Note: the PDK is modified. The flow below ran on ASAP7 with modified .lib files, in which the cells' delays, pin capacitances and power were randomly rescaled. The results are therefore not those of the original ASAP7. The other PDK files (.lef, .gds, wire RC) are unchanged.

--- src/rtl/mem_access_unit.sv ---
// mem_access_unit: load/store master between the multicycle datapath and a req/gnt + rvalid bus.
// Optional feature macro MEM_MISALIGNED_EN: allow misaligned accesses, split into two beats when crossing a word.
module mem_access_unit #(
   parameter int unsigned TIMEOUT_CYCLES = 256
) (
   input  logic        clk_i,
   input  logic        reset_i,
   input  logic        req_valid_i,
   input  logic        req_we_i,
   input  logic [1:0]  req_size_i,
   input  logic [31:0] req_addr_i,
   input  logic [31:0] req_wdata_i,
   output logic        busy_o,
   output logic        rsp_valid_o,
   output logic [31:0] rsp_rdata_o,
   output logic        err_o,
   output logic        bus_req_o,
   input  logic        bus_gnt_i,
   output logic [31:0] bus_addr_o,
   output logic        bus_we_o,
   output logic [3:0]  bus_be_o,
   output logic [31:0] bus_wdata_o,
   input  logic        bus_rvalid_i,
   input  logic [31:0] bus_rdata_i
);

   localparam logic [1:0] SIZE_BYTE = 2'd0;
   localparam logic [1:0] SIZE_HALF = 2'd1;
   localparam logic [1:0] SIZE_WORD = 2'd2;

   localparam int unsigned      WD_W    = (TIMEOUT_CYCLES > 1) ? $clog2(TIMEOUT_CYCLES) : 1;
   localparam logic [WD_W-1:0]  WD_LAST = WD_W'((TIMEOUT_CYCLES > 0) ? TIMEOUT_CYCLES - 1 : 0);
   localparam logic             WD_EN   = (TIMEOUT_CYCLES != 0);

   typedef enum logic [2:0] {
      ST_IDLE  = 3'd0,
      ST_ADDR0 = 3'd1,
      ST_DATA0 = 3'd2,
      ST_ADDR1 = 3'd3,
      ST_DATA1 = 3'd4,
      ST_RESP  = 3'd5
   } state_t;

   state_t            state_r;
   state_t            state_nxt_s;
   logic [31:0]       addr_r;
   logic [31:0]       wdata_r;
   logic [31:0]       beat0_r;
   logic [31:0]       rdata_r;
   logic [1:0]        size_r;
   logic              we_r;
   logic              err_r;
   logic [WD_W-1:0]   wdog_r;

   logic              legal_s;
   logic              split_s;
   logic              busy_s;
   logic              bus_req_s;
   logic              beat1_s;
   logic              wd_hit_s;
   logic              timeout_s;
   logic [1:0]        off_s;
   logic [3:0]        nbytes_s;
   logic [7:0]        be_s;
   logic [63:0]       wdata_wide_s;

   function automatic logic [3:0] size_bytes(input logic [1:0] size);
      case (size)
         SIZE_BYTE: size_bytes = 4'd1;
         SIZE_HALF: size_bytes = 4'd2;
         SIZE_WORD: size_bytes = 4'd4;
         default:   size_bytes = 4'd0;
      endcase
   endfunction

   // Two beats are concatenated as beat1:beat0 before the shift, so one extractor serves both cases.
   function automatic logic [31:0] extract_rdata(input logic [63:0] raw, input logic [1:0] off,
                                                 input logic [3:0] nbytes);
      logic [31:0] mask;
      case (nbytes)
         4'd1:    mask = 32'h0000_00FF;
         4'd2:    mask = 32'h0000_FFFF;
         4'd4:    mask = 32'hFFFF_FFFF;
         default: mask = 32'h0000_0000;
      endcase
      extract_rdata = 32'(raw >> {off, 3'b000}) & mask;
   endfunction

   // Legality of the request being presented; only consulted in IDLE.
   always_comb begin
      legal_s = 1'b0;
      case (req_size_i)
`ifdef MEM_MISALIGNED_EN
         SIZE_BYTE, SIZE_HALF, SIZE_WORD: legal_s = 1'b1;
`else
         SIZE_BYTE: legal_s = 1'b1;
         SIZE_HALF: legal_s = ~req_addr_i[0];
         SIZE_WORD: legal_s = (req_addr_i[1:0] == 2'b00);
`endif
         default:   legal_s = 1'b0;
      endcase
   end

   // Lane steering for the latched access; upper byte-enable nibble belongs to beat 1.
   always_comb begin
      off_s        = addr_r[1:0];
      nbytes_s     = size_bytes(size_r);
      be_s         = ((8'd1 << nbytes_s) - 8'd1) << off_s;
      wdata_wide_s = {32'd0, wdata_r} << {off_s, 3'b000};
`ifdef MEM_MISALIGNED_EN
      split_s      = |be_s[7:4];
`else
      split_s      = 1'b0;
`endif
   end

   // Next-state logic; a handshake in the watchdog's last cycle still wins over the timeout.
   always_comb begin
      state_nxt_s = state_r;
      timeout_s   = 1'b0;
      wd_hit_s    = WD_EN && (wdog_r == WD_LAST);
      case (state_r)
         ST_IDLE: begin
            if (req_valid_i) begin
               state_nxt_s = legal_s ? ST_ADDR0 : ST_RESP;
            end else begin
               state_nxt_s = ST_IDLE;
            end
         end
         ST_ADDR0, ST_ADDR1: begin
            if (bus_gnt_i) begin
               state_nxt_s = (state_r == ST_ADDR0) ? ST_DATA0 : ST_DATA1;
            end else if (wd_hit_s) begin
               state_nxt_s = ST_RESP;
               timeout_s   = 1'b1;
            end else begin
               state_nxt_s = state_r;
            end
         end
         ST_DATA0: begin
            if (bus_rvalid_i) begin
               state_nxt_s = split_s ? ST_ADDR1 : ST_RESP;
            end else if (wd_hit_s) begin
               state_nxt_s = ST_RESP;
               timeout_s   = 1'b1;
            end else begin
               state_nxt_s = ST_DATA0;
            end
         end
         ST_DATA1: begin
            if (bus_rvalid_i) begin
               state_nxt_s = ST_RESP;
            end else if (wd_hit_s) begin
               state_nxt_s = ST_RESP;
               timeout_s   = 1'b1;
            end else begin
               state_nxt_s = ST_DATA1;
            end
         end
         ST_RESP: state_nxt_s = ST_IDLE;
         default: state_nxt_s = ST_IDLE;
      endcase
   end

   // State register.
   always_ff @(posedge clk_i or posedge reset_i) begin
      if (reset_i) begin
         state_r <= ST_IDLE;
      end else begin
         state_r <= state_nxt_s;
      end
   end

   // Watchdog: restarts on every state change, counts while waiting on the bus.
   always_ff @(posedge clk_i or posedge reset_i) begin
      if (reset_i) begin
         wdog_r <= {WD_W{1'b0}};
      end else if (!WD_EN || (state_nxt_s != state_r)) begin
         wdog_r <= {WD_W{1'b0}};
      end else if (busy_s) begin
         wdog_r <= wdog_r + WD_W'(1);
      end else begin
         wdog_r <= wdog_r;
      end
   end

   // Request capture, read-data merge and response flags; rdata/err are only non-zero in RESP.
   always_ff @(posedge clk_i or posedge reset_i) begin
      if (reset_i) begin
         addr_r  <= 32'd0;
         wdata_r <= 32'd0;
         size_r  <= 2'd0;
         we_r    <= 1'b0;
         beat0_r <= 32'd0;
         rdata_r <= 32'd0;
         err_r   <= 1'b0;
      end else begin
         case (state_r)
            ST_IDLE: begin
               rdata_r <= 32'd0;
               if (req_valid_i) begin
                  addr_r  <= req_addr_i;
                  wdata_r <= req_wdata_i;
                  size_r  <= req_size_i;
                  we_r    <= req_we_i;
                  err_r   <= ~legal_s;
               end else begin
                  err_r   <= 1'b0;
               end
            end
            ST_ADDR0, ST_ADDR1: begin
               if (timeout_s) begin
                  err_r <= 1'b1;
               end
            end
            ST_DATA0: begin
               if (bus_rvalid_i) begin
                  beat0_r <= bus_rdata_i;
                  rdata_r <= (we_r || split_s) ? 32'd0
                             : extract_rdata({32'd0, bus_rdata_i}, off_s, nbytes_s);
               end else if (timeout_s) begin
                  err_r <= 1'b1;
               end
            end
            ST_DATA1: begin
               if (bus_rvalid_i) begin
                  rdata_r <= we_r ? 32'd0 : extract_rdata({bus_rdata_i, beat0_r}, off_s, nbytes_s);
               end else if (timeout_s) begin
                  err_r <= 1'b1;
               end
            end
            ST_RESP: begin
               rdata_r <= 32'd0;
               err_r   <= 1'b0;
            end
            default: begin
               rdata_r <= 32'd0;
               err_r   <= 1'b0;
            end
         endcase
      end
   end

   assign busy_s    = (state_r != ST_IDLE) && (state_r != ST_RESP);
   assign bus_req_s = (state_r == ST_ADDR0) || (state_r == ST_ADDR1);
   assign beat1_s   = (state_r == ST_ADDR1);

   assign busy_o      = busy_s;
   assign rsp_valid_o = (state_r == ST_RESP);
   assign rsp_rdata_o = rdata_r;
   assign err_o       = err_r;
   assign bus_req_o   = bus_req_s;
   assign bus_addr_o  = bus_req_s ? ({addr_r[31:2], 2'b00} + (beat1_s ? 32'd4 : 32'd0)) : 32'd0;
   assign bus_we_o    = bus_req_s & we_r;
   assign bus_be_o    = bus_req_s ? (beat1_s ? be_s[7:4] : be_s[3:0]) : 4'd0;
   assign bus_wdata_o = (bus_req_s && we_r) ? (beat1_s ? wdata_wide_s[63:32] : wdata_wide_s[31:0])
                                            : 32'd0;

endmodule

--- config.mk ---
export PLATFORM = asap7
export DESIGN_NAME = mem_access_unit
export DESIGN_NICKNAME = d
export VERILOG_FILES = /design/src/rtl/mem_access_unit.sv
export SDC_FILE = /design/constraint.sdc
export NUM_CORES = 1
export LEC_CHECK = 0
export ABC_AREA = 1
export BUFFER_PORTS_ARGS = -buffer_cell BUFx2_ASAP7_75t_R
export CAP_MARGIN = 20
export CORE_ASPECT_RATIO = 0.8
export CORE_UTILIZATION = 50
export CORNER = TC
export DETAILED_ROUTE_END_ITERATION = 6
export PLACE_DENSITY = 0.77
export SLEW_MARGIN = 20
export SYNTH_ARGS = -nofsm -noshare
export SYNTH_HDL_FRONTEND = slang
export SYNTH_SLANG_ARGS = --single-unit
export TC_NLDM_LIB_FILES = /design/modified/asap7sc7p5t_AO_RVT_TT_nldm_211120.lib /design/modified/asap7sc7p5t_INVBUF_RVT_TT_nldm_220122.lib /design/modified/asap7sc7p5t_OA_RVT_TT_nldm_211120.lib /design/modified/asap7sc7p5t_SIMPLE_RVT_TT_nldm_211120.lib /design/modified/asap7sc7p5t_SEQ_RVT_TT_nldm_220123.lib
--- constraint.sdc ---
# times in ps, capacitances in fF
create_clock -name clk_i -period 1710 [get_ports clk_i]
set_clock_uncertainty 20 [all_clocks]
set_input_delay 427.5 -clock clk_i [delete_from_list [all_inputs] [get_ports clk_i]]
set_output_delay 427.5 -clock clk_i [all_outputs]
set_load 5 [all_outputs]
--- asap7_excerpts/config.mk ---
# From asap7/config.mk (excerpt)
# The design's config.mk overrides what is set with ?=.
export DONT_USE_CELLS          = *x1p*_ASAP7* *xp*_ASAP7*
export DONT_USE_CELLS          += SDF* ICG*
export PLACE_DENSITY ?= 0.60
export MIN_ROUTING_LAYER       ?= M2
export MIN_CLK_ROUTING_LAYER   ?= M4
export MAX_ROUTING_LAYER       ?= M7
--- asap7_excerpts/tech.lef ---
# From asap7/lef/asap7_tech_1x_201209.lef (excerpt)
LAYER M2
  TYPE ROUTING ;
  DIRECTION HORIZONTAL ;
  WIDTH 0.018 ;
  PITCH 0.045 0.036 ;
END M2
LAYER M3
  TYPE ROUTING ;
  DIRECTION VERTICAL ;
  PITCH 0.036 ;
  WIDTH 0.018 ;
END M3
LAYER M4
  TYPE ROUTING ;
  DIRECTION HORIZONTAL ;
  PITCH 0.048 ;
  WIDTH 0.024 ;
END M4
LAYER M5
  TYPE ROUTING ;
  DIRECTION VERTICAL ;
  PITCH 0.048 ;
  WIDTH 0.024 ;
END M5
LAYER M6
  TYPE ROUTING ;
  DIRECTION HORIZONTAL ;
  PITCH 0.064 ;
  WIDTH 0.032 ;
END M6
LAYER M7
  TYPE ROUTING ;
  DIRECTION VERTICAL ;
  PITCH 0.064 ;
  WIDTH 0.032 ;
  TYPE ROUTING ;
  DIRECTION VERTICAL ;
END M7
# From asap7/lef/asap7sc7p5t_28_R_1x_220121a.lef (excerpt)
SITE asap7sc7p5t
  CLASS CORE ;
  SIZE 0.054 BY 0.270 ;
END asap7sc7p5t
--- asap7_excerpts/setRC.tcl ---
# From asap7/setRC.tcl (excerpt)
# kohm/um and fF/um, for estimates until the routed wires are extracted.
set_layer_rc -layer M2 -resistance 4.62311E-02 -capacitance 1.84542E-01
set_layer_rc -layer M3 -resistance 3.63251E-02 -capacitance 1.53955E-01
set_layer_rc -layer M4 -resistance 2.03083E-02 -capacitance 1.89434E-01
set_layer_rc -layer M5 -resistance 1.93005E-02 -capacitance 1.71593E-01
set_layer_rc -layer M6 -resistance 1.18619E-02 -capacitance 1.76146E-01
set_layer_rc -layer M7 -resistance 1.25311E-02 -capacitance 1.47030E-01
set_wire_rc -signal -resistance 3.23151E-02 -capacitance 1.73323E-01
set_wire_rc -clock -resistance 5.13971E-02 -capacitance 1.44549E-01
--- asap7_excerpts/modified/cells.lib ---
/* Modified .lib (not the original ASAP7 values) */
/* An excerpt, not the whole library; the values are the modified ones that the flow read. It holds,
   for a selection of cell families, the type with the most total area after synthesis (run 1). It
   also covers part of the worst setup path after layout (run 1). Some of that path's arcs have
   their delay table, with only the index points near the path's slews and loads. The other tables
   are samples, cut to their first index points. All files have the units and conditions of the
   first. Other cells, attributes and tables are omitted. */
/* /design/modified/asap7sc7p5t_AO_RVT_TT_nldm_211120.lib (modified) */
library (asap7sc7p5t_AO_RVT_TT_nldm_211120) {
  delay_model : table_lookup;
  capacitive_load_unit (1,ff);
  leakage_power_unit : "1pW";
  time_unit : "1ps";
  voltage_unit : "1V";
  input_threshold_pct_fall : 50;
  input_threshold_pct_rise : 50;
  nom_voltage : 0.7;
  output_threshold_pct_fall : 50;
  output_threshold_pct_rise : 50;
  slew_lower_threshold_pct_fall : 10;
  slew_lower_threshold_pct_rise : 10;
  slew_upper_threshold_pct_fall : 90;
  slew_upper_threshold_pct_rise : 90;
  lu_table_template (delay_template_7x7_x1) {
    variable_1 : input_net_transition;
    variable_2 : total_output_net_capacitance;
  }
  power_lut_template (power_template_7x7_x1) {
    variable_1 : input_transition_time;
    variable_2 : total_output_net_capacitance;
  }
  cell (AO21x1_ASAP7_75t_R) {
    area : 0.08748;
    leakage_power () {
      value : 228.106;
    }
    pin (Y) {
      direction : output;
      function : "(A1 * A2) + (B)";
      internal_power () {
        related_pin : "B";
        when : "(!A1 * !A2)";
        rise_power (power_template_7x7_x1) {
          index_1 ("5, 10");
          index_2 ("0.72, 1.44, 2.88");
          values ( \
            "0.150597, 0.156638, 0.161583", \
            "0.144399, 0.150098, 0.155225" \
          );
        }
      }
    }
    pin (A1) {
      direction : input;
      capacitance : 0.539344;
    }
    pin (A2) {
      direction : input;
      capacitance : 0.552919;
    }
    pin (B) {
      direction : input;
      capacitance : 0.553615;
    }
  }
  cell (AOI21x1_ASAP7_75t_R) {
    area : 0.11664;
    pin (Y) {
      direction : output;
      function : "(!A1 * !B) + (!A2 * !B)";
      timing () {
        related_pin : "A1";
        timing_sense : negative_unate;
        timing_type : combinational;
        cell_rise (delay_template_7x7_x1) {
          index_1 ("20, 40");
          index_2 ("0.36, 0.72, 1.44, 2.88");
          values ( \
            "16.0067, 18.5925, 23.2508, 31.3829", \
            "19.7744, 22.9373, 28.4773, 38.1631" \
          );
        }
      }
    }
    pin (A1) {
      direction : input;
      capacitance : 1.07914;
    }
    pin (A2) {
      direction : input;
      capacitance : 0.93439;
    }
    pin (B) {
      direction : input;
      capacitance : 1.10034;
    }
  }
}
/* /design/modified/asap7sc7p5t_INVBUF_RVT_TT_nldm_220122.lib (modified) */
library (asap7sc7p5t_INVBUF_RVT_TT_nldm_211120) {
  lu_table_template (delay_template_7x7_x1) {
    variable_1 : input_net_transition;
    variable_2 : total_output_net_capacitance;
  }
  cell (BUFx2_ASAP7_75t_R) {
    area : 0.0729;
    leakage_power () {
      value : 298.773;
    }
    pin (Y) {
      direction : output;
      function : "A";
      timing () {
        related_pin : "A";
        timing_sense : positive_unate;
        timing_type : combinational;
        cell_rise (delay_template_7x7_x1) {
          index_1 ("40, 80");
          index_2 ("2.88, 5.76, 11.52");
          values ( \
            "63.0112, 75.3595, 98.8141", \
            "78.1306, 90.5684, 114.149" \
          );
        }
      }
    }
    pin (A) {
      direction : input;
      capacitance : 0.539622;
    }
  }
  cell (INVx1_ASAP7_75t_R) {
    area : 0.04374;
    leakage_power () {
      value : 113.061;
    }
    pin (Y) {
      direction : output;
      function : "!A";
    }
    pin (A) {
      direction : input;
      capacitance : 0.731515;
    }
  }
  cell (INVx3_ASAP7_75t_R) {
    area : 0.0729;
    pin (Y) {
      direction : output;
      function : "!A";
      timing () {
        related_pin : "A";
        timing_sense : negative_unate;
        timing_type : combinational;
        cell_fall (delay_template_7x7_x1) {
          index_1 ("160, 320");
          index_2 ("11.52, 23.04, 46.08");
          values ( \
            "92.7388, 134.315, 195.078", \
            "123.428, 180.987, 262.765" \
          );
        }
      }
    }
    pin (A) {
      direction : input;
      capacitance : 2.08489;
    }
  }
}
/* /design/modified/asap7sc7p5t_OA_RVT_TT_nldm_211120.lib (modified) */
library (asap7sc7p5t_OA_RVT_TT_nldm_211120) {
  lu_table_template (delay_template_7x7_x1) {
    variable_1 : input_net_transition;
    variable_2 : total_output_net_capacitance;
  }
  cell (OAI21x1_ASAP7_75t_R) {
    area : 0.11664;
    leakage_power () {
      value : 317.993;
    }
    pin (Y) {
      direction : output;
      function : "(!A1 * !A2) + (!B)";
      timing () {
        related_pin : "A1";
        timing_sense : negative_unate;
        timing_type : combinational;
        cell_rise (delay_template_7x7_x1) {
          index_1 ("5, 10");
          index_2 ("0.72, 1.44, 2.88");
          values ( \
            "14.6709, 18.7176, 26.7488", \
            "16.825, 20.9123, 28.9943" \
          );
        }
      }
    }
    pin (A1) {
      direction : input;
      capacitance : 1.23476;
    }
    pin (A2) {
      direction : input;
      capacitance : 1.05727;
    }
    pin (B) {
      direction : input;
      capacitance : 1.38827;
    }
  }
}
/* /design/modified/asap7sc7p5t_SIMPLE_RVT_TT_nldm_211120.lib (modified) */
library (asap7sc7p5t_SIMPLE_RVT_TT_nldm_211120) {
  lu_table_template (delay_template_7x7_x1) {
    variable_1 : input_net_transition;
    variable_2 : total_output_net_capacitance;
  }
  power_lut_template (power_template_7x7_x1) {
    variable_1 : input_transition_time;
    variable_2 : total_output_net_capacitance;
  }
  cell (AND3x1_ASAP7_75t_R) {
    area : 0.08748;
    leakage_power () {
      value : 166.254;
    }
    pin (Y) {
      direction : output;
      function : "(A * B * C)";
      timing () {
        related_pin : "A";
        timing_sense : positive_unate;
        timing_type : combinational;
        cell_rise (delay_template_7x7_x1) {
          index_1 ("5, 10");
          index_2 ("0.72, 1.44");
          values ( \
            "31.1025, 36.4736", \
            "32.9426, 38.3808" \
          );
        }
      }
    }
    pin (A) {
      direction : input;
      capacitance : 0.666423;
    }
    pin (B) {
      direction : input;
      capacitance : 0.624907;
    }
    pin (C) {
      direction : input;
      capacitance : 0.624088;
    }
  }
  cell (NAND2x1_ASAP7_75t_R) {
    area : 0.08748;
    leakage_power () {
      value : 104.921;
    }
    pin (Y) {
      direction : output;
      function : "(!A) + (!B)";
    }
    pin (A) {
      direction : input;
      capacitance : 1.0694;
    }
    pin (B) {
      direction : input;
      capacitance : 1.06956;
    }
  }
  cell (NAND2x2_ASAP7_75t_R) {
    area : 0.1458;
    pin (Y) {
      direction : output;
      function : "(!A) + (!B)";
      timing () {
        related_pin : "B";
        timing_sense : negative_unate;
        timing_type : combinational;
        cell_rise (delay_template_7x7_x1) {
          index_1 ("80, 160");
          index_2 ("11.52, 23.04");
          values ( \
            "102.485, 146.174", \
            "141.687, 198.648" \
          );
        }
      }
    }
    pin (A) {
      direction : input;
      capacitance : 2.07581;
    }
    pin (B) {
      direction : input;
      capacitance : 2.20268;
    }
  }
  cell (NOR2x1_ASAP7_75t_R) {
    area : 0.08748;
    leakage_power () {
      value : 98.4754;
    }
    pin (Y) {
      direction : output;
      function : "(!A * !B)";
      timing () {
        related_pin : "A";
        timing_sense : negative_unate;
        timing_type : combinational;
        cell_rise (delay_template_7x7_x1) {
          index_1 ("5, 10");
          index_2 ("0.72, 1.44");
          values ( \
            "18.1375, 23.6204", \
            "21.0759, 26.6021" \
          );
        }
      }
      internal_power () {
        related_pin : "B";
        rise_power (power_template_7x7_x1) {
          index_1 ("5, 10");
          index_2 ("0.72, 1.44");
          values ( \
            "0.410546, 0.418592", \
            "0.39753, 0.40991" \
          );
        }
      }
    }
    pin (A) {
      direction : input;
      capacitance : 1.11151;
    }
    pin (B) {
      direction : input;
      capacitance : 1.12907;
    }
  }
  cell (OR3x1_ASAP7_75t_R) {
    area : 0.08748;
    leakage_power () {
      value : 118.544;
    }
    pin (Y) {
      direction : output;
      function : "(A) + (B) + (C)";
      timing () {
        related_pin : "A";
        timing_sense : positive_unate;
        timing_type : combinational;
        cell_fall (delay_template_7x7_x1) {
          index_1 ("20, 40, 80, 160");
          index_2 ("0.72, 1.44");
          values ( \
            "34.994, 39.2266", \
            "41.4512, 45.7795", \
            "51.0896, 55.5209", \
            "64.9573, 69.6807" \
          );
        }
      }
    }
    pin (A) {
      direction : input;
      capacitance : 0.745301;
    }
    pin (B) {
      direction : input;
      capacitance : 0.696858;
    }
    pin (C) {
      direction : input;
      capacitance : 0.697218;
    }
  }
  cell (TIEHIx1_ASAP7_75t_R) {
    area : 0.04374;
    leakage_power () {
      value : 1.13111;
    }
    pin (H) {
      direction : output;
      function : "1";
    }
  }
  cell (XOR2x2_ASAP7_75t_R) {
    area : 0.16038;
    leakage_power () {
      value : 435.517;
    }
    pin (Y) {
      direction : output;
      function : "(A * !B) + (!A * B)";
      timing () {
        related_pin : "A";
        timing_sense : positive_unate;
        timing_type : combinational;
        when : "!B";
        cell_rise (delay_template_7x7_x1) {
          index_1 ("5, 10, 20");
          index_2 ("1.44, 2.88");
          values ( \
            "25.757, 30.1253", \
            "27.1058, 31.4711", \
            "29.6069, 33.9518" \
          );
        }
      }
    }
    pin (A) {
      direction : input;
      capacitance : 0.84717;
    }
    pin (B) {
      direction : input;
      capacitance : 0.894269;
    }
  }
}
/* /design/modified/asap7sc7p5t_SEQ_RVT_TT_nldm_220123.lib (modified) */
library (asap7sc7p5t_SEQ_RVT_TT_nldm_220123) {
  lu_table_template (delay_template_7x7) {
    variable_1 : input_net_transition;
    variable_2 : total_output_net_capacitance;
  }
  power_lut_template (passive_power_template_7x1) {
    variable_1 : input_transition_time;
  }
  cell (DFFASRHQNx1_ASAP7_75t_R) {
    area : 0.37908;
    leakage_power () {
      value : 352.037;
    }
    pin (QN) {
      direction : output;
      function : "IQN";
      timing () {
        related_pin : "CLK";
        timing_sense : non_unate;
        timing_type : rising_edge;
        cell_rise (delay_template_7x7) {
          index_1 ("40, 80, 160");
          index_2 ("5.76, 11.52");
          values ( \
            "136.458, 173.356", \
            "148.47, 185.394", \
            "164.789, 201.64" \
          );
        }
      }
    }
    pin (CLK) {
      direction : input;
      capacitance : 0.634172;
      internal_power () {
        when : "(!D * !RESETN * !SETN * !QN)";
        rise_power (passive_power_template_7x1) {
          index_1 ("5, 10, 20");
          values ( \
            "0.421882, 0.417291, 0.40958" \
          );
        }
      }
    }
    pin (D) {
      direction : input;
      capacitance : 0.7695;
    }
    pin (RESETN) {
      direction : input;
      capacitance : 1.01351;
    }
    pin (SETN) {
      direction : input;
      capacitance : 1.47885;
    }
    ff (IQN,IQNN) {
      clear : "!SETN";
      clocked_on : "CLK";
      next_state : "!D";
      preset : "!RESETN";
    }
  }
}
# results with the modified .lib
# The excerpt's cells in the synthesized netlist (run 1)
[synth_cell_usage]
columns = ["cell_type", "n", "area_um2"]
rows = [
  ["DFFASRHQNx1", 143, 54.208],
  ["AO21x1", 201, 17.583],
  ["NOR2x1", 142, 12.422],
  ["OR3x1", 78, 6.823],
  ["OAI21x1", 57, 6.648],
  ["BUFx2", 87, 6.342],
  ["AND3x1", 57, 4.986],
  ["INVx1", 98, 4.287],
  ["AOI21x1", 35, 4.082],
  ["NAND2x1", 46, 4.024],
  ["XOR2x2", 12, 1.925],
  ["NAND2x2", 11, 1.604],
  ["INVx3", 2, 0.146],
  ["TIEHIx1", 1, 0.044],
  ["other types (20)", 253, 28.125],
  ["all cells", 1223, 153.250],
]

# Cell delays on the worst setup path of the routed design (run 1)
# With extracted wires. A load is pins plus wire; the timer also models wire resistance, so a delay can differ from the table's value at that load.
[layout_launch]
path_type = "reg2out"
launch_clk_at_ps = 194.7
[layout_arcs]
columns = ["cell_type", "pins", "edges", "input_wire_delay_ps", "input_slew_ps", "load_cap_fF", "cell_delay_ps", "t_out_ps"]
rows = [
  ["DFFASRHQNx1", "CLK -> QN", "rise -> rise", 0.0, 41.1, 9.51, 160.1, 354.8],
  ["INVx5", "A -> Y", "rise -> fall", 1.6, 149.9, 9.60, 60.7, 417.1],
  ["NAND2x2", "B -> Y", "fall -> rise", 0.9, 80.9, 17.11, 121.3, 539.3],
  ["INVx3", "A -> Y", "rise -> fall", 5.1, 203.6, 20.63, 133.9, 678.3],
  ["AO21x1", "A1 -> Y", "fall -> fall", 0.9, 183.8, 6.35, 100.1, 779.2],
  ["BUFx4f", "A -> Y", "fall -> fall", 1.1, 72.0, 8.38, 84.4, 864.7],
  ["OR3x1", "A -> Y", "fall -> fall", 0.2, 43.2, 1.16, 44.8, 909.8],
  ["AOI21x1", "A1 -> Y", "fall -> rise", 0.1, 21.2, 0.85, 19.7, 929.6],
  ["BUFx2", "A -> Y", "rise -> rise", 0.1, 56.9, 5.20, 79.1, 1008.8],
]
[layout_path_end]
t_arrival_ps = 1009.2
required_time_ps = 1262.5
slack_ps = 253.3

# results with the modified .lib
==> results.py, run 1 <==
metrics = {
    "yosys": {
        "synthFlopType": "DFFASRHQNx1",
        "ys_seq_elements": 143,
        "synth_cell_types": 34,
        "postSynthCellCount": 1223,
        "ys_warn_count": 1,
        "syn-cell-area_um2": 153,
        "synth-seq-area-share_pct": 35.4,
        "async_flop_share_pct": 100,
        "syn_area_per_cell_um2": 0.125,
    },
    "placed_design": {
        "place.gp.congestion": 0.596,
        "dpl_cell_area_um2": 172,
        "post-dp-hpwl_um": 2820,
        "dp.cells": 1602,
        "port_buffers": 206,
    },
    "detailed_routing": {
        "wl_per_cell_um": 2.31,
        "wl_um": 3790,
        "via_per_inst": 7.56,
        "firstDrtPassIters": 4,
        "ant_nets": 0,
        "vias": 12400,
        "drt_iter0_drc": 364,
        "remaining_drc_errors": 0,
    },
    "sta": {
        "min_period_over_period_pct": 85.2,
        "min_period_ps": 1457,
        "hold_viol": 0,
        "setup_tns_ps": 0,
        "rsz0062_at_grt": "no",
        "slew_viol_final": 0,
        "max-slew-margin-rel_pct": 21.9,
        "fmax_mhz": 686,
        "setup_viol": 0,
        "tightest_slew_ps": 250,
    },
    "global_route": {
        "grt_overflow": 0,
        "grtUsagem3_pct": 20.7,
        "grt_max_degree": 80,
        "grt_first_pass_wirelength_um": 5750,
        "grt_use_m4_pct": 3.68,
        "gr-max-usage-layer": "M2",
        "grt_usage_pct": 11.9,
        "grt_pass1_vias": 10900,
        "grt_util_m2_pct": 31.3,
    },
    "setup_path": {
        "reg2reg_depth": 7,
        "cp-endpoint": "bus_wdata_o[3]",
        "startpoint_type": "flip-flop",
        "critPathLaunch": "state_r[0]",
        "r2r_start": "state_r[1]",
        "ff2ff_setup_slack_ps": 834,
        "critPathArrivalTime_ps": 1009,
        "required_ps": 1263,
        "end_kind": "output port",
        "rr_endpoint": "beat0_r[5]",
        "worstSetupPathType": "flip-flop to output port",
        "crit_fanout": 26,
    },
    "die": {
        "die_x_um": 21.6,
        "io-pin-count": 209,
        "row_count": 57,
        "core_area_um2": 300,
        "start_util_pct": 51.1,
        "dieHeight_um": 17.7,
        "die-area_um2": 381,
    },
    "clock_tree": {
        "cts.sinks": 143,
        "tritoncts": "built",
        "cts_max_level": 4,
        "cts_setup_buffers": 0,
        "cts_max_path_buffers": 2,
        "path_clk_slew_ps": 41,
        "cts_hold_buf": 0,
        "postCtsResizedCells": 0,
        "numCtsBuffers": 17,
        "cts_root_buf": "BUFx4",
        "insertion_delay_ps": 196,
    },
    "pwr": {
        "ir_drop_uv": 1750,
        "power_density_nw_per_um2": 5680,
        "p_leak_nw": 240,
    },
    "final_layout": {
        "nNetsFinal": 1618,
        "final_area_um2": 181,
        "syn2layout_area_growth_pct": 18.0,
        "finalNonFillerCells": 1641,
        "layout-drive-gt1-share_pct": 29.9,
        "postLayoutCoreUtil_pct": 60.3,
        "n_antenna_cell": 0,
    },
    "run": {
        "cap_violations": 0,
    },
    "outcome": {
        "outcome": "finished, final reports clean",
    },
    "min_path": {
        "hp-class": "flip-flop to flip-flop",
    },
}
==> final cells by class <==
class | instances | area, µm²
clock buffers | 25 | 6.52
multi-input cells | 869 | 85.1
tie cells | 145 | 6.34
clock inverters | 7 | 0.919
fillers | 1613 | 119
repair buffers | 235 | 19.6
well taps | 114 | 3.32
flip-flops and latches | 143 | 54.2
inverters | 103 | 4.78
==> cell usage in the layout (no fill, tap or decap), drive strengths merged, types with 35 or more instances in the layout <==
cell       count
BUF          260
AO21         202
DFFASRHQN    143
TIEHI        143
NOR2         142
INV          109
OR3           79
OA21          58
AND3          57
OAI21         57
NAND2         57
AND2          53
AOI21         35
==> layer usage <==
metal / vias up / wire length, µm
M1: 4555 / -
M2: 6683 / 1470
M3: 1007 / 1650
M4: 157 / 503
M5: 2 / 170
M6: 0 / 0
M7: - / 0
==> worst min-delay path by stage <==
stage                         start               to  depth (start not counted)
floorplan           rsp_rdata_o[31]  rsp_rdata_o[31]                          1
global placement    rsp_rdata_o[27]  rsp_rdata_o[27]                          1
detailed placement  rsp_rdata_o[27]  rsp_rdata_o[27]                          1
CTS                 rsp_rdata_o[27]  rsp_rdata_o[27]                          1
global route        rsp_rdata_o[27]  rsp_rdata_o[27]                          1
finish              rsp_rdata_o[27]  rsp_rdata_o[27]                          1
==> flip-flops by register name, summed over array words and instances (netlist names) <==
signal       flops
wdata_r         32
size_r           2
rsp_rdata_o     32
addr_r          32
wdog_r           8
we_r             1
beat0_r         32
state_r          3
err_o            1
==> critical path, cell delays in order (launching register included) <==
cell and delay (ps):
DFFASRHQNx1 160, INVx5 61, NAND2x2 121, INVx3 134
AO21x1 100, BUFx4f 84, OR3x1 45, AOI21x1 20
BUFx2 79
==> synthesized netlist by cell type (11+ instances only) <==
cell type	number	share of area, %
AO21x1	201	11
DFFASRHQNx1	143	35
NOR2x1	142	8.1
INVx1	98	2.8
BUFx2	87	4.1
OR3x1	78	4.5
OA21x2	58	3.9
AND3x1	57	3.3
OAI21x1	57	4.3
AND2x2	53	3.0
NAND2x1	46	2.6
AOI21x1	35	2.7
OR2x2	34	1.9
OAI22x1	23	2.2
OR4x1	20	1.3
AOI211x1	17	1.9
XOR2x2	12	1.3
NAND2x2	11	1.0
==> power by group <==
group / leakage [nW] / internal (W) / switching, W
sequential: 28.5 / 0.000229 / 0.0000527
combinational: 187 / 0.000304 / 0.000272
clock: 24.2 / 0.000114 / 0.0000533
==> metrics by stage <==
step	total power [W]	setup WS, ps	hold slack [ps]
after CTS	0.00101	250	70.6
after global routing	0.00105	219	74.2
after global placement	0.000841	482	72.6
after floorplan	0.000801	302	69.9
final	0.00103	253	71.7
after detailed placement	0.000849	471	73.0
==> logic make-up (layout without fill, tap and decap cells) <==
logic type / count (synthesis) / in the layout / synth area share, %
AND/OR/NAND/NOR: 444 / 444 / 26.0
AO/OA/AOI/OAI: 410 / 410 / 28.0
buffers and inverters: 209 / 370 / 9.04
flip-flops: 143 / 143 / 35.4
XOR/XNOR: 15 / 15 / 1.57
other: 2 / 145 / 0.0571
No activity file was read; power rests on OpenSTA's default activity.
==> run 2, diff against run 1 <==
Settings changed: ABC_AREA 1 to default, CORE_MARGIN from default to 2.
# results with the modified .lib
==> run 2 against run 1 <==
  * Area after synthesis fell by 5.4%
  * First-iteration DRC count rose by 4.1%
  * Combinational power rose by 3%
  * Largest power group unchanged
  * Maximum frequency rose by 0.67%
  * Sequential cell count did not move
==> results.py, run 2 <==
metrics = {
    "outcome": {
        "outcome": "finished, final reports clean",
    },
    "clock_tree": {
        "cts_hold_buf": 0,
        "cts_max_path_buffers": 2,
        "insertion_delay_ps": 195,
        "cts_setup_buffers": 0,
        "path_clk_slew_ps": 39,
        "tritoncts": "built",
        "cts_root_buf": "BUFx4",
        "numCtsBuffers": 17,
        "cts.sinks": 143,
        "cts_max_level": 4,
        "postCtsResizedCells": 0,
    },
    "setup_path": {
        "rr_endpoint": "addr_r[23]",
        "critPathLaunch": "state_r[2]",
        "crit_fanout": 27,
        "critPathArrivalTime_ps": 999,
        "r2r_start": "state_r[2]",
        "required_ps": 1263,
        "worstSetupPathType": "flip-flop to output port",
        "reg2reg_depth": 8,
        "startpoint_type": "flip-flop",
        "ff2ff_setup_slack_ps": 786,
        "end_kind": "output port",
        "cp-endpoint": "bus_wdata_o[3]",
    },
    "placed_design": {
        "port_buffers": 206,
        "dp.cells": 1463,
        "place.gp.congestion": 0.605,
        "post-place-ws_ps": 487,
        "post-dp-hpwl_um": 2790,
    },
    "die": {
        "die_x_um": 23.0,
        "io-pin-count": 209,
        "start_util_pct": 51.5,
        "dieHeight_um": 19.2,
        "row_count": 55,
        "core_area_um2": 281,
        "die-area_um2": 443,
    },
    "pwr": {
        "p_sw_share_pct": 34.3,
        "p_int_w": 0.000678,
        "power_density_nw_per_um2": 6090,
        "p_clk_share_pct": 13.3,
        "ir_drop_uv": 1850,
        "p_leak_nw": 228,
        "seqPwrFrac_pct": 28.8,
        "post-layout-total-power_w": 0.00103,
        "switchingPower_w": 0.000354,
        "pwr-share-comb_pct": 57.9,
    },
    "detailed_routing": {
        "via_per_inst": 7.80,
        "firstDrtPassIters": 6,
        "remaining_drc_errors": 0,
        "vias": 11700,
        "wl_per_cell_um": 2.54,
        "wl_um": 3810,
        "ant_nets": 0,
        "drt_iter0_drc": 379,
    },
    "yosys": {
        "synth_cell_types": 35,
        "syn-cell-area_um2": 145,
        "async_flop_share_pct": 100,
        "ys_top_cells_by_count": "DFFASRHQNx1 (143), NAND2x1 (132), OA21x2 (132)",
        "syn_area_per_cell_um2": 0.132,
        "synth-seq-area-share_pct": 37.4,
        "synth_most_common_cell": "DFFASRHQNx1",
        "synth_area_leaders": "DFFASRHQNx1 (37%), OA21x2 (9.3%), NAND2x1 (8.0%)",
        "postSynthCellCount": 1099,
        "yosys.area.top_type": "DFFASRHQNx1",
        "synth_top_area_share_pct": 37.4,
        "ys_warn_count": 1,
        "ys_seq_elements": 143,
        "synthFlopType": "DFFASRHQNx1",
    },
    "sta": {
        "setup_tns_ps": 0,
        "slew_viol_final": 0,
        "fin_ws_ps": 263,
        "hold_viol": 0,
        "min_period_ps": 1447,
        "max-slew-margin-rel_pct": 23.7,
        "rsz0062_at_grt": "no",
        "min_period_over_period_pct": 84.6,
        "setup_viol": 0,
        "fmax_mhz": 691,
        "tightest_slew_ps": 244,
    },
    "final_layout": {
        "syn2layout_area_growth_pct": 16.8,
        "final_cell_mix": "BUFx2 (206), DFFASRHQNx1 (143), TIEHIx1 (143)",
        "layout-drive-gt1-share_pct": 42.4,
        "nNetsFinal": 1482,
        "multi_input_area_um2": 78.6,
        "n_antenna_cell": 0,
        "final_common_cell": "BUFx2",
        "seq_area_um2": 54.2,
        "fillers": 1518,
        "postLayoutCoreUtil_pct": 60.2,
        "finalNonFillerCells": 1498,
    },
    "global_route": {
        "grt_first_pass_wirelength_um": 5710,
        "grt_max_degree": 80,
        "grt_pass1_vias": 9887,
        "grt_usage_pct": 10.1,
        "grt_overflow": 0,
    },
    "run": {
        "cap_violations": 0,
    },
    "min_path": {
        "hp-class": "flip-flop to flip-flop",
    },
}
-- run 2: layout make-up --
class / instances / area share (%)
clock inverters: 3 / 0.164
inverters: 68 / 1.84
well taps: 110 / 1.89
clock buffers: 26 / 3.21
flip-flops and latches: 143 / 32.0
multi-input cells: 773 / 46.4
repair buffers: 230 / 10.7
tie cells: 145 / 3.75
-- run 2: power groups by stage --
stage	sequential [W]	clock (W)	combinational, W
floorplan	0.000292	0	0.000536
global placement	0.000302	0	0.000584
detailed placement	0.000302	0	0.000588
CTS	0.000297	0.000138	0.000590
global route	0.000300	0.000142	0.000616
finish	0.000297	0.000137	0.000597
-- run 2: logic make-up (layout without fill, tap and decap cells) --
logic type,Yosys count,after routing,share of synthesized area [%]
AO/OA/AOI/OAI,358,358,27.4
XOR/XNOR,23,23,2.54
buffers and inverters,181,327,8.32
flip-flops,143,143,37.4
other,2,145,0.0603
AND/OR/NAND/NOR,392,392,24.3
-- run 2: worst min-delay path by stage --
stage	start	to	slack, ps	cells past startpoint
2_1_floorplan	wdog_r[6]	wdog_r[6]	93	2
3_3_place_gp	wdog_r[6]	wdog_r[6]	96	2
3_5_place_dp	rsp_rdata_o[24]	rsp_rdata_o[24]	97	2
4_1_cts	wdog_r[5]	wdog_r[6]	94	2
5_1_grt	wdog_r[5]	wdog_r[6]	99	2
6_report	wdog_r[5]	wdog_r[6]	94	2
-- run 2: metal layers --
metal  up-vias  routed length, µm  GRT usage [%]
M7           -                  0              0
M6           0                  0              0
M5           2                208           3.53
M4         144                576           4.82
M3        1033               1630           17.6
M2        6293               1390           24.0
M1        4213                  -              -
-- run 2: critical path, cell delays in order (launching register included) --
cell and delay [ps]:
DFFASRHQNx1 191, INVx1 142, OR3x1 71, BUFx3 105
NAND2x2 144, OAI22x1 41, AND2x2 45, BUFx2 60
-- run 2: through the flow --
| step | hold WS, ps | area, µm² |
|---|---|---|
| 2_1_floorplan | 92.6 | 151 |
| 3_3_place_gp | 95.9 | 162 |
| 3_5_place_dp | 97.2 | 163 |
| 4_1_cts | 94.1 | 168 |
| 5_1_grt | 98.8 | 169 |
| 6_report | 93.9 | 169 |
==> run 3, diff against run 2 <==
Settings changed: ABC_AREA from default to 1, PLACE_DENSITY 0.77 to 0.79.
Clock period 1710 ps to 1310 ps, I/O delays scaled along.
# results with the modified .lib
==> run 3 against run 2 <==
  * Core utilization down 0.94 points
  * Setup slack worse by 220 ps
  * Routed wire length up 4.4%
  * Critical path type unchanged
  * Sequential power up 24%
  * Clock power up 26%
  * Count of clock-buffer cells in the layout down 7
  * Via count up 5.2%
  * Largest cell class unchanged
==> results.py, run 3 (synthesis results as in run 1) <==
metrics = {
    "clock_tree": {
        "cts_root_buf": "BUFx4",
        "tritoncts": "built",
        "path_clk_slew_ps": 41,
        "cts_max_level": 4,
        "numCtsBuffers": 17,
        "cts_max_path_buffers": 2,
        "cts.sinks": 143,
        "insertion_delay_ps": 200,
    },
    "global_route": {
        "grt_overflow": 0,
        "grt_usage_pct": 10.1,
        "grtUsagem3_pct": 17.5,
        "grt_util_m2_pct": 24.8,
        "grt_first_pass_wirelength_um": 6090,
        "gr-max-usage-layer": "M2",
        "grt_use_m4_pct": 3.87,
        "grt_pass1_vias": 11000,
        "grt_max_degree": 82,
    },
    "setup_path": {
        "critPathArrivalTime_ps": 921,
        "max_stage_delay_ps": 156,
        "r2r_start": "state_r[2]",
        "critPathTopFamily": "simple AND/OR/NAND/NOR gates",
        "end_kind": "output port",
        "crit_buf_inv": 3,
        "critPathLaunch": "state_r[1]",
        "worstPathCellList": "INVx1, AND3x1, INVx3, OR3x1, OR3x1, XOR2x2, AND2x2, BUFx2",
        "worstSetupPathType": "flip-flop to output port",
        "required_ps": 963,
        "slowest_stage": "DFFASRHQNx1",
        "crit_fanout": 13,
        "critPathMostFrequentCell": "OR3x1",
        "startpoint_type": "flip-flop",
    },
    "die": {
        "die_x_um": 23.6,
        "die-area_um2": 463,
        "dieHeight_um": 19.7,
        "row_count": 57,
        "io-pin-count": 209,
        "core_area_um2": 300,
        "start_util_pct": 51.1,
    },
    "sta": {
        "setup_viol": 0,
        "hold_viol": 0,
        "rsz0062_at_grt": "no",
        "fin_ws_ps": 42.0,
        "min_period_ps": 1268,
        "max-slew-margin-rel_pct": 23.1,
        "min_period_over_period_pct": 96.8,
        "setup_tns_ps": 0,
        "fmax_mhz": 789,
        "tightest_slew_ps": 246,
        "slew_viol_final": 0,
    },
    "min_path": {
        "hp-class": "flip-flop to flip-flop",
        "worstHoldStart": "rsp_rdata_o[3]",
    },
    "final_layout": {
        "layout-drive-gt1-share_pct": 29.6,
        "fillers": 1612,
        "final_common_cell": "BUFx2",
        "final_cell_mix": "BUFx2 (206), AO21x1 (201), DFFASRHQNx1 (143), TIEHIx1 (143), NOR2x1 (142)",
        "nNetsFinal": 1612,
        "finalNonFillerCells": 1634,
        "n_antenna_cell": 0,
        "postLayoutCoreUtil_pct": 59.2,
        "syn2layout_area_growth_pct": 15.9,
    },
    "placed_design": {
        "port_buffers": 206,
        "post-dp-hpwl_um": 3040,
        "dp.cells": 1599,
        "post-place-ws_ps": 183,
        "place.gp.congestion": 0.589,
    },
    "detailed_routing": {
        "remaining_drc_errors": 0,
        "ant_nets": 0,
        "vias": 12300,
        "drt_iter0_drc": 321,
        "wl_per_cell_um": 2.43,
        "wl_um": 3980,
        "via_per_inst": 7.53,
        "firstDrtPassIters": 4,
    },
    "pwr": {
        "power_density_nw_per_um2": 7170,
        "p_leak_nw": 226,
        "ir_drop_uv": 2680,
    },
    "outcome": {
        "outcome": "finished, final reports clean",
    },
    "run": {
        "cap_violations": 0,
    },
}
==> run 3: changes by cell type in the layout (fill, tap and decap cells not counted), sizes merged, moves of 35 or more <==
cell and delta:
AO21 +137, NOR2 +120, NAND2 -78, OA21 -74
OR3 +57, INV +42, AND2 -39, AO32 -35
==> run 3: cell type report <==
class | count | area, µm² | share of cell area, %
Clock inverter | 12 | 1.57 | 0.886
Sequential cell | 143 | 54.2 | 30.5
Tap cell | 114 | 3.32 | 1.87
Timing Repair Buffer | 229 | 18.1 | 10.2
Inverter | 103 | 4.83 | 2.72
Tie cell | 145 | 6.34 | 3.57
Multi-Input combinational cell | 869 | 85.1 | 47.9
Clock buffer | 19 | 4.24 | 2.39
==> run 3: worst paths after layout <==
kind	slack (ps)	endpoint	depth (start not counted)
setup / recovery	42	bus_addr_o[22]	8
hold reg to reg	72	rsp_rdata_o[3]	1
setup reg to reg	421	rsp_rdata_o[15]	7
min in group asynchronous	138	beat0_r[4]	2
max in group asynchronous	798	wdata_r[10]	5
hold / removal	72	rsp_rdata_o[3]	1
==> run 3: report_power, final <==
group          total [W]  internal [W]  switching [W]
registers       0.000368      0.000299      0.0000685
logic           0.000735      0.000382       0.000353
clock network   0.000172      0.000102      0.0000697
==> run 3: through the flow <==
stage                     area, µm²  hold slack [ps]  total power (W)
after floorplan                 160             69.9          0.00105
after global placement          171             72.8          0.00110
after detailed placement        171             74.4          0.00111
after CTS                       177             71.9          0.00127
after global routing            178             74.3          0.00131
final                           178             72.2          0.00127
==> run 3: per-layer routing <==
layer	up-vias	part of all wire [%]	routed length [µm]
M7	-	0	0
M6	0	0	0
M5	0	6.4	256
M4	194	14	562
M3	1017	42	1690
M2	6544	37	1470
M1	4542	-	-
==> run 3: repair_timing <==
item	CTS	global route
gates resized for setup	1	1
endpoints found under the setup margin	2	1
hold endpoints to repair	0	0
setup buffers	0	0
hold buffers	0	0
